`src/rtl/multibyte_add_seq.sv`:
```
// Byte-serial add/subtract controller: sequences two NBYTES-wide operands one byte per clock
// through an external 8-bit ripple-carry adder, chaining the carry in a register.
module multibyte_add_seq #(
    parameter int unsigned NBYTES = 4
) (
    input  logic                clk,
    input  logic                rst_n,
    input  logic                in_valid,
    output logic                in_ready,
    input  logic [8*NBYTES-1:0] in_a,
    input  logic [8*NBYTES-1:0] in_b,
    input  logic                in_sub,
    output logic [7:0]          add_a,
    output logic [7:0]          add_b,
    output logic                add_ci,
    input  logic [7:0]          add_sum,
    input  logic                add_c,
    output logic                out_valid,
    input  logic                out_ready,
    output logic [8*NBYTES-1:0] out_sum,
    output logic                out_carry,
    output logic                out_ovf
);

    localparam int unsigned W  = 8 * NBYTES;
    localparam int unsigned IW = $clog2(NBYTES);
    localparam logic [IW-1:0] LAST = IW'(NBYTES - 1);

    typedef enum logic [1:0] {
        IDLE,
        RUN,
        DONE
    } state_t;

    state_t        state;
    logic [IW-1:0] idx;
    logic          carry;
    logic [W-1:0]  a_reg;
    logic [W-1:0]  b_reg;
    logic [W-1:0]  res;

    always_ff @(posedge clk or negedge rst_n) begin
        if (!rst_n) begin
            state <= IDLE;
            idx   <= '0;
            carry <= 1'b0;
            a_reg <= '0;
            b_reg <= '0;
            res   <= '0;
        end else begin
            unique case (state)
                IDLE: begin
                    if (in_valid) begin
                        // Subtraction is A + ~B + 1: invert B up front, seed the carry with 1.
                        a_reg <= in_a;
                        b_reg <= in_b ^ {W{in_sub}};
                        carry <= in_sub;
                        idx   <= '0;
                        state <= RUN;
                    end
                end
                RUN: begin
                    res[{idx, 3'b000} +: 8] <= add_sum;
                    carry                   <= add_c;
                    if (idx == LAST) begin
                        idx   <= '0;
                        state <= DONE;
                    end else begin
                        idx <= idx + 1'b1;
                    end
                end
                DONE: begin
                    if (out_ready) begin
                        state <= IDLE;
                    end
                end
                default: state <= IDLE;
            endcase
        end
    end

    // Outputs decode registered state only, so there is no loop through the external adder.
    always_comb begin
        in_ready  = (state == IDLE);
        add_a     = 8'h00;
        add_b     = 8'h00;
        add_ci    = 1'b0;
        out_valid = 1'b0;
        out_sum   = '0;
        out_carry = 1'b0;
        out_ovf   = 1'b0;
        if (state == RUN) begin
            add_a  = a_reg[{idx, 3'b000} +: 8];
            add_b  = b_reg[{idx, 3'b000} +: 8];
            add_ci = carry;
        end
        if (state == DONE) begin
            out_valid = 1'b1;
            out_sum   = res;
            out_carry = carry;
            out_ovf   = (a_reg[W-1] == b_reg[W-1]) && (res[W-1] != a_reg[W-1]);
        end
    end

endmodule

```
`config.mk`:
```
export PLATFORM = ihp-sg13g2
export DESIGN_NAME = multibyte_add_seq
export DESIGN_NICKNAME = d
export VERILOG_FILES = /design/src/rtl/multibyte_add_seq.sv
export SDC_FILE = /design/constraint.sdc
export NUM_CORES = 1
export LEC_CHECK = 0
export BUFFER_PORTS_ARGS = -buffer_cell sg13g2_buf_2
export CORE_AREA = 20 20 189 192
export CTS_CLUSTER_DIAMETER = 200
export CTS_CLUSTER_SIZE = 8
export DETAILED_ROUTE_END_ITERATION = 8
export DIE_AREA = 0 0 209 212
export PLACE_DENSITY = 0.53
export SLEW_MARGIN = 20
export SYNTH_ARGS = -nofsm -noshare
export SYNTH_HDL_FRONTEND = slang
export SYNTH_SLANG_ARGS = --single-unit
```
`constraint.sdc`:
```
create_clock -name clk -period 2.1 [get_ports clk]
set_input_delay 0.21 -clock clk [delete_from_list [all_inputs] [get_ports clk]]
set_output_delay 0.21 -clock clk [all_outputs]
set_load 0.02 [all_outputs]
```
==> results of run 1 <==
## where the power goes
| group | internal, mW | switching [mW] | total [mW] |
|---|---|---|---|
| combinational | 1.37 | 1.09 | 2.46 |
| clock | 1.16 | 0.573 | 1.73 |
| sequential | 3.94 | 0.351 | 4.30 |
| total | 6.47 | 2.01 | 8.48 |
## path summary, 6_finish.rpt
check                           startpoint   endpoint  slack (ns)  cells after the start
worst max-delay path              state[0]   add_b[5]        0.33                      5
worst min-delay path              in_a[10]  a_reg[10]        0.10                      2
max in group asynchronous            rst_n    res[16]        1.32                      4
worst max register to register    state[1]  b_reg[29]        0.76                      6
min in group asynchronous            rst_n   b_reg[8]        0.25                      2
worst min register to register      res[8]     res[8]        0.31                      1
## stage by stage
stage | instance area (um^2) | utilization, % | std cells | hold WS [ns] | power, mW
5_1_grt | 11000 | 39.2 | 584 | 0.0700 | 8.92
6_report | 11000 | 39.2 | 584 | 0.102 | 8.48
3_3_place_gp | 10200 | 36.4 | 556 | 0.307 | 6.80
4_1_cts | 11000 | 39.2 | 584 | 0.0770 | 8.58
2_1_floorplan | 9030 | - | 406 | 0.297 | 6.15
3_5_place_dp | 10200 | 36.4 | 556 | 0.309 | 6.83
## cells by family (layout without fill, tap and decap cells)
group                     after synthesis  after routing
xor gates and xnor gates               32             32
AOI/OAI and AO/OA                      37             37
DFF                                   101            101
and+or+nand+nor                        92             92
muxes                                 112            112
buffers and inverters                  32            210
## cell type report
type / instances / area, um^2 / share of cell area [%]
flip-flops and latches: 101 / 4950 / 45.0
multi-input cells: 273 / 3680 / 33.5
repair buffers: 182 / 1560 / 14.2
clock buffers: 17 / 749 / 6.81
clock inverters: 11 / 59.9 / 0.544
## per-layer routing
| layer | vias up | global-route usage (%) | wire length (um) | share of wire [%] |
|---|---|---|---|---|
| Metal1 | 1810 | - | - | - |
| Metal4 | 0 | 0 | 73 | 0.40 |
| Metal3 | 26 | 10.6 | 9510 | 52 |
| Metal2 | 1530 | 12.4 | 8840 | 48 |
| Metal5 | - | 0 | 0 | 0 |
## placed cells by master, fill, tap and decap left out
| cell | Yosys | routed |
|---|---|---|
| nor2b_1 | 20 | 20 |
| a22oi_1 | 2 | 2 |
| and2_1 | 35 | 35 |
| dfrbpq_1 | 101 | 101 |
| nor2_2 | 1 | 1 |
| a21oi_1 | 16 | 16 |
| nand3b_1 | 3 | 3 |
| mux2_1 | 112 | 112 |
| nor2b_2 | 1 | 1 |
| buf_8 | 3 | 1 |
| nand2b_1 | 20 | 20 |
| nand3_1 | 1 | 1 |
| nor2_1 | 2 | 2 |
| inv_1 | 0 | 11 |
| buf_16 | 0 | 16 |
| and3_1 | 2 | 2 |
| xor2_1 | 32 | 32 |
| nor3_1 | 1 | 1 |
| nand2_1 | 6 | 6 |
| o21ai_1 | 19 | 19 |
| buf_1 | 3 | 50 |
| buf_2 | 13 | 132 |
==> out/qor.csv, run 1 <==
stage;metric;value;unit
sta;tns;0;ns
grt;antenna_found_initial;0;
placed_design;io_buffers;130;
synth;synth_most_common_cell;mux2_1;
drt;route.detailed.drc;0;
synth;synth_commonest_cells;112 x mux2_1, 101 x dfrbpq_1, 35 x and2_1, 32 x xor2_1;
sta;hold_viol;0;
drt;vias_per_cell;5.76;
run_status;status;finished, violations left;
synth;synthMuxAreaShare;22.5;%
cts;cts_setup_buffers;0;
floorplanning;die_area;44300;um^2
setup_path;worstPathArrival;1.56;ns
sta;finClkSkew;0.00401;ns
flow_run;drv_cap;0;
drt;initialDrtViolationCount;69;
grt;grt_pass1_vias;3963;
synth;ys_ff_latch;101;
cts;ctsHoldBuffers;0;
floorplanning;ios;131;
synth;mappedNetlistNets;484;
cts;clock-sinks;101;
synth;yosysSeqAreaShare;54.8;%
placed_design;gp_congestion;0.583;
grt;grt_max_degree;17;
cts;cts_buffers;17;
cts;htreeDepth;4;
synth;yosysUniqueCellTypes;21;
setup_path;path_max_fanout;8;
layout;diodes;0;
floorplanning;start_util;32.2;%
setup_path;critPathRequiredTime;1.89;ns
synth;avgSynthCellArea;22.2;um^2
sta;period_minus_slack;1.77;ns
power;cellLeakagePower;1140;nW
sta;rsz0062_at_grt;no;
synth;synthTopCellsByArea;dfrbpq_1 55%, mux2_1 23%, xor2_1 5.1%;
synth;synth_area_leader_cell;dfrbpq_1;
cts;root_buffer;buf_8;
grt;grt-ovfl-total;0;
floorplanning;tap_cells;0;
synth;synthSimpleGateAreaFrac;9.35;%
cts;cts_tree;built;
synth;syn_area;9030;um^2
cts;clk_path_buf_depth;2;
setup_path;critPathCaptureType;output pin;
grt;grt_pass1_wl;27900;um
floorplanning;die_y;212;um
hold_path;hp-class;primary input to register;
floorplanning;rows;44;
drt;avgRoutedWirePerCell;31.5;um
cts;clkLatencyLatePin;0.30;ns
synth;yosys_most_used_dff;dfrbpq_1;
synth;syn_inst;406;
cts;clk_pin_slew;0.03;ns
placed_design;dpl.hpwl;15000;um
sta;tightestPinTransition;0.389;ns
sta;drv_fanout;1;
floorplanning;die_w;209;um
setup_path;slowest_delay;0.26;ns
sta;finalMaxSlewViolations;0;
cts;cts_resized;0;
synth;yosys_warnings;1;
run_status;violations;max-fanout violations;
synth;yosysTopAreaCellShare;54.8;%
layout;layout-drive-gt1-share;25.9;%
power;pwr_density_cell;771;nW/um^2
synth;synth_compound_area_share;3.76;%
setup_path;cp-start-kind;register;
sta;setup_viol;0;
sta;min_period_over_period;84.5;%
setup_path;crit_chain;nor2b_2, nand2b_1, buf_1, o21ai_1, buf_2;
drt;ant_nets;0;
sta;slew_headroom;84.5;%
synth;synth_comb_area_leader;multiplexers;
layout;fill_cells;1741;
drt;vias;3366;
sta;max_freq;564;MHz
setup_path;worst-path-buf-inv;2;
setup_path;crit_family;simple AND/OR/NAND/NOR gates;
floorplanning;core_area;28000;um^2
synth;synth-xor-area-share;5.15;%
drt;wl;18400;um
layout;areaGrowthSynthToFinish;21.8;%
sta;fin_ws;0.327;ns
drt;dr.pass1.iters;4;
layout;finalNetCount;653;
power;ir_drop;6.52;mV
grt;track_usage;5.72;%
placed_design;post-place-ws;0.628;ns
setup_path;cp_slowest_cell;dfrbpq_1;
setup_path;worstSetupPathType;register to output pin;
Note: power is estimated with default switching activity, not from simulation.
==> inputs of run 2 (changes only) <==
- clock period: 2.1 -> 1.8 ns (I/O delays scaled with it)
==> run 2 against run 1 <==
Net effect:
- the flow still finishes with violations (max-fanout violations)
- critical path depth is the same
- total power grew 17%
- clock-buffer cell count unchanged
- first-iteration DRC count rose by 65%
- register-to-register slack got worse by 0.28 ns
- clock skew about the same
- cell area is 0.61% higher
- critical endpoint is now add_a[0]
- largest power group unchanged
==> out/qor.csv, run 2 (synthesis gave the netlist of run 1 again) <==
stage;metric;value;unit;change
run_status;status;finished, violations left;;
run_status;violations;max-fanout violations;;
placed_design;dpl.hpwl;15000;um;-0.40%
grt;grt-ovfl-total;0;;unchanged
grt;track_usage;5.76;%;+0.039 points
drt;dr_wl_metal4;90;um;+23%
drt;avgRoutedWirePerCell;31.6;um;about the same
grt;antenna_found_initial;0;;unchanged
drt;wl;18700;um;+1.3%
layout;regArea;4950;um^2;unchanged
setup_path;crit_start;state[0];;
sta;slew_headroom;84.7;%;+0.27 points
cts;clk_pin_slew;0.03;ns;about the same
cts;clock-sinks;101;;unchanged
drt;route.detailed.drc;0;;unchanged
floorplanning;ios;131;;unchanged
sta;hold_viol;0;;unchanged
sta;period_minus_slack;1.66;ns;
floorplanning;die_area;44300;um^2;unchanged
sta;min_period_over_period;92.4;%;
power;cellLeakagePower;1130;nW;-0.39%
sta;rsz0062_at_grt;no;;
cts;clkLatencyLatePin;0.30;ns;about the same
floorplanning;core_area;28000;um^2;unchanged
drt;initialDrtViolationCount;114;;+65%
layout;finalNetCount;660;;+1.1%
power;total_power;9.95;mW;+17%
sta;whs;0.0724;ns;-0.0294 ns
layout;final_cell_mix;132 x buf_2, 112 x mux2_1, 101 x dfrbpq_1;;
floorplanning;die_y;212;um;unchanged
layout;fill_cells;1734;;-0.40%
cts;cts_tree;built;;
sta;finalMaxSlewViolations;0;;unchanged
placed_design;gp_congestion;0.571;;-2.0%
grt;grt_pass1_vias;3886;;-1.9%
setup_path;cp-start-kind;register;;
floorplanning;die_w;209;um;unchanged
layout;multi_input_comb_area;3690;um^2;+0.25%
layout;final_util;39.5;%;+0.24 points
setup_path;critPathRequiredTime;1.62;ns;-0.27 ns
drt;vias;3366;;unchanged
layout;layout-drive-gt1-share;26.1;%;+0.20 points
cts;root_buffer;buf_8;;
power;ir_drop;7.81;mV;+20%
hold_path;hp-class;primary input to register;;
drt;ant_nets;0;;unchanged
placed_design;io_buffers;130;;unchanged
grt;grt_pass1_wl;28000;um;+0.23%
cts;ctsHoldBuffers;0;;unchanged
sta;finClkSkew;0.00438;ns;+0.000369 ns
setup_path;rrSetupSlack;0.48;ns;-0.28 ns
setup_path;critPathCaptureType;output pin;;
drt;vias_per_cell;5.70;;-1.2%
floorplanning;start_util;32.2;%;unchanged
drt;wirelength_metal2;9120;um;+3.2%
flow_run;drv_cap;0;;unchanged
sta;setup_viol;0;;unchanged
cts;cts_buffers;17;;unchanged
layout;diodes;0;;unchanged
drt;dr.pass1.iters;4;;unchanged
layout;layout_commonest_cell;buf_2;;
hold_path;min_from;in_a[5];;
setup_path;worstPathArrival;1.48;ns;-0.08 ns
sta;tightestPinTransition;0.382;ns;-0.00680 ns
sta;max_freq;602;MHz;
setup_path;path_max_fanout;8;;unchanged
sta;drv_fanout;1;;unchanged
setup_path;rr_startpoint;state[1];;
cts;htreeDepth;4;;unchanged
layout;areaGrowthSynthToFinish;22.6;%;
cts;clk_path_buf_depth;2;;unchanged
setup_path;worstSetupPathType;register to output pin;;
sta;tns;0;ns;unchanged
drt;wl_metal3;9440;um;-0.69%
floorplanning;tap_cells;0;;unchanged
floorplanning;rows;44;;unchanged
power;pwr_density_cell;899;nW/um^2;+17%
grt;grt_max_degree;17;;unchanged
==> run 2: cell types whose count changed in the layout (fill, tap and decap cells not counted) <==
cell / delta
buf_1: +6
buf_4: +1
nand2b_1: -1
nand2b_2: +1
nor2b_1: -1
nor2b_2: +1
==> run 2: report_power, final <==
group | internal [mW] | switching (mW)
Combinational | 1.63 | 1.28
Clock | 1.35 | 0.680
Sequential | 4.60 | 0.403
==> run 2: cell type report <==
cell class	instances	share of cell area, %
clock buffers	17	6.77
clock inverters	11	0.541
multi-input cells	273	33.3
flip-flops and latches	101	44.7
repair buffers	189	14.6
==> run 2: stage by stage <==
stage | setup slack [ns] | area (um^2) | instances
floorplan | 0.772 | 9030 | 406
global placement | 0.451 | 10200 | 560
detailed placement | 0.360 | 10200 | 560
CTS | 0.0233 | 11000 | 588
global route | 0.0241 | 11100 | 591
finish | 0.138 | 11100 | 591
==> run 2: what timing repair did <==
action,4_1_cts,5_1_grt
setup buffers,0,3
endpoints found under the setup margin,0,18
gates resized for setup,0,2
==> run 2: per-layer routing <==
metal   up-vias  part of all wire [%]  track usage, %
Metal5        -                     0               0
Metal4        0                  0.48               0
Metal3       11                    51            10.6
Metal2     1540                    49            12.5
Metal1     1815                     -               -
==> run 2: final timing paths <==
path | end | cells after the start
max | add_a[0] | 5
min | a_reg[5] | 2
max reg2reg | b_reg[18] | 6
min reg2reg | b_reg[5] | 1
max in group asynchronous | res[1] | 3
min in group asynchronous | b_reg[8] | 2
==> run 2: critical path: stages (launching register included) <==
cell and delay (ns):
dfrbpq_1 0.27, nor2b_2 0.23, nand2b_2 0.18, buf_1 0.22, o21ai_1 0.16, buf_2 0.13
==> inputs of run 3 (changes only) <==
==> constraint.sdc (replaced) <==
create_clock -name clk -period 1.8 [get_ports clk]
set_input_delay 0.18 -clock clk [delete_from_list [all_inputs] [get_ports clk]]
set_output_delay 0.18 -clock clk [all_outputs]
set_load 0.005 [all_outputs]
==> run 3 against run 2 <==
Net effect:
- the run still ends with max-fanout violations unresolved
- setup slack better by 0.051 ns
- via count grew 0.74%
- clock skew is 0.0015 ns lower
- sequential cell count stayed put
- sequential power about the same
- utilization is 0.091 points lower
==> out/qor.csv, run 3 (synthesis gave the netlist of run 1 again) <==
stage;metric;value;unit;change
grt;grt_pass1_wl;28100;um;+0.33%
setup_path;crit_family;buffers and inverters;;
power;total_power;9.69;mW;-2.6%
grt;grt_pass1_vias;3975;;+2.3%
hold_path;min_from;in_a[22];;
setup_path;cp-start-kind;register;;
hold_path;whs_path_depth;2;;unchanged
run_status;status;finished, violations left;;
grt;grt_max_degree;17;;unchanged
sta;whs;0.0749;ns;+0.00252 ns
drt;wl;18600;um;-0.53%
power;cellLeakagePower;1140;nW;+0.18%
floorplanning;die_w;209;um;unchanged
layout;layout_commonest_cell;buf_2;;
setup_path;worstSetupPathType;register to output pin;;
sta;setup_viol;0;;unchanged
flow_run;drv_cap;0;;unchanged
setup_path;reg2reg_depth;6;;unchanged
drt;vias_per_cell;5.78;;+1.4%
layout;diodes;0;;unchanged
drt;dr.pass1.iters;4;;unchanged
sta;drv_fanout;1;;unchanged
hold_path;holdPathEnd;a_reg[22];;
layout;fill_cells;1741;;+0.40%
sta;max_freq;621;MHz;+3.2%
layout;areaGrowthSynthToFinish;22.3;%;
sta;min_period_over_period;89.5;%;-2.8 points
sta;slew_headroom;83.0;%;-1.8 points
sta;tightestPinTransition;0.426;ns;+0.0440 ns
setup_path;path_max_fanout;7;;-1
sta;tns;0;ns;unchanged
grt;grt-ovfl-total;0;;unchanged
floorplanning;die_area;44300;um^2;unchanged
setup_path;worstPathArrival;1.43;ns;-0.05 ns
drt;avgRoutedWirePerCell;31.6;um;+0.15%
floorplanning;tap_cells;0;;unchanged
sta;finalMaxSlewViolations;0;;unchanged
drt;wl_metal3;9510;um;+0.72%
sta;period_minus_slack;1.61;ns;-0.0511 ns
setup_path;critPathCaptureType;output pin;;
cts;ctsHoldBuffers;0;;unchanged
drt;ant_nets;0;;unchanged
setup_path;rr_endpoint;b_reg[6];;
setup_path;crit_chain;buf_1, nand3b_1, buf_1, nand2b_1, o21ai_1, buf_2;;
drt;wirelength_metal2;8980;um;-1.5%
placed_design;gp_congestion;0.574;;+0.61%
drt;vias;3391;;+0.74%
floorplanning;start_util;32.2;%;unchanged
setup_path;worst-path-buf-inv;3;;+1
hold_path;hp-class;primary input to register;;
cts;clock-sinks;101;;unchanged
floorplanning;core_area;28000;um^2;unchanged
power;ir_drop;16.4;mV;+110%
cts;cts_buffers;17;;unchanged
power;pwr_density_cell;878;nW/um^2;-2.4%
cts;clk_path_buf_depth;2;;unchanged
setup_path;cp_slowest_cell;nand3b_1;;
placed_design;io_buffers;130;;unchanged
setup_path;slowest_delay;0.33;ns;+0.06 ns
run_status;violations;max-fanout violations;;
floorplanning;ios;131;;unchanged
layout;layout-drive-gt1-share;26.2;%;+0.18 points
placed_design;dpl.hpwl;15100;um;+0.47%
layout;final_cell_mix;132 x buf_2, 112 x mux2_1, 101 x dfrbpq_1;;
layout;finalNetCount;656;;-0.61%
cts;clkLatencyLatePin;0.30;ns;about the same
sta;finClkSkew;0.00290;ns;-0.00148 ns
sta;rsz0062_at_grt;no;;
cts;cts_tree;built;;
setup_path;critPathRequiredTime;1.62;ns;about the same
floorplanning;die_y;212;um;unchanged
placed_design;dpl-instance-area;10200;um^2;about the same
cts;root_buffer;buf_8;;
setup_path;rrSetupSlack;0.50;ns;+0.02 ns
setup_path;crit_top_cell;buf_1;;
cts;clk_pin_slew;0.03;ns;about the same
drt;route.detailed.drc;0;;unchanged
setup_path;rr_startpoint;state[1];;
grt;antenna_found_initial;0;;unchanged
drt;dr_wl_metal4;59;um;-34%
grt;track_usage;5.73;%;-0.026 points
drt;initialDrtViolationCount;114;;unchanged
sta;hold_viol;0;;unchanged
layout;stdcell_area;11000;um^2;-0.23%
floorplanning;rows;44;;unchanged
cts;htreeDepth;4;;unchanged
[run 3: cell type report]
| type | count | area [um^2] | area share (%) |
|---|---|---|---|
| clock buffers | 17 | 749 | 6.79 |
| clock inverters | 11 | 59.9 | 0.542 |
| multi-input cells | 273 | 3690 | 33.4 |
| flip-flops and latches | 101 | 4950 | 44.8 |
| repair buffers | 185 | 1600 | 14.5 |
[run 3: how the worst max path moves through the flow]
stage / start / endpoint / depth (start not counted)
6_report: state[1] / add_b[6] / 6
5_1_grt: state[1] / out_sum[26] / 5
4_1_cts: state[0] / add_a[0] / 5
3_5_place_dp: state[0] / add_a[0] / 5
3_3_place_gp: state[0] / add_b[2] / 5
2_1_floorplan: state[0] / add_a[0] / 6
[run 3: report_power, final]
group / internal [mW] / switching (mW)
combinational: 1.61 / 1.05
sequential: 4.60 / 0.413
clock: 1.35 / 0.665
total: 7.56 / 2.13
[run 3: per-stage QoR]
stage	instances	util [%]	setup slack [ns]
3_5_place_dp	559	36.5	0.416
2_1_floorplan	406	-	0.878
6_report	587	39.4	0.189
5_1_grt	587	39.4	0.0223
4_1_cts	587	39.4	0.0821
3_3_place_gp	559	36.5	0.479
[run 3: per-layer routing]
layer   vias up  share of wire (%)  track usage, %
Metal5        -                  0               0
Metal4        0               0.32               0
Metal3       12                 51            10.6
Metal2     1566                 48            12.5
Metal1     1813                  -               -
[run 3: timing repair]
action,in CTS,in global routing
resized for setup,0,1
setup buffers,0,0
setup endpoints to repair,0,7
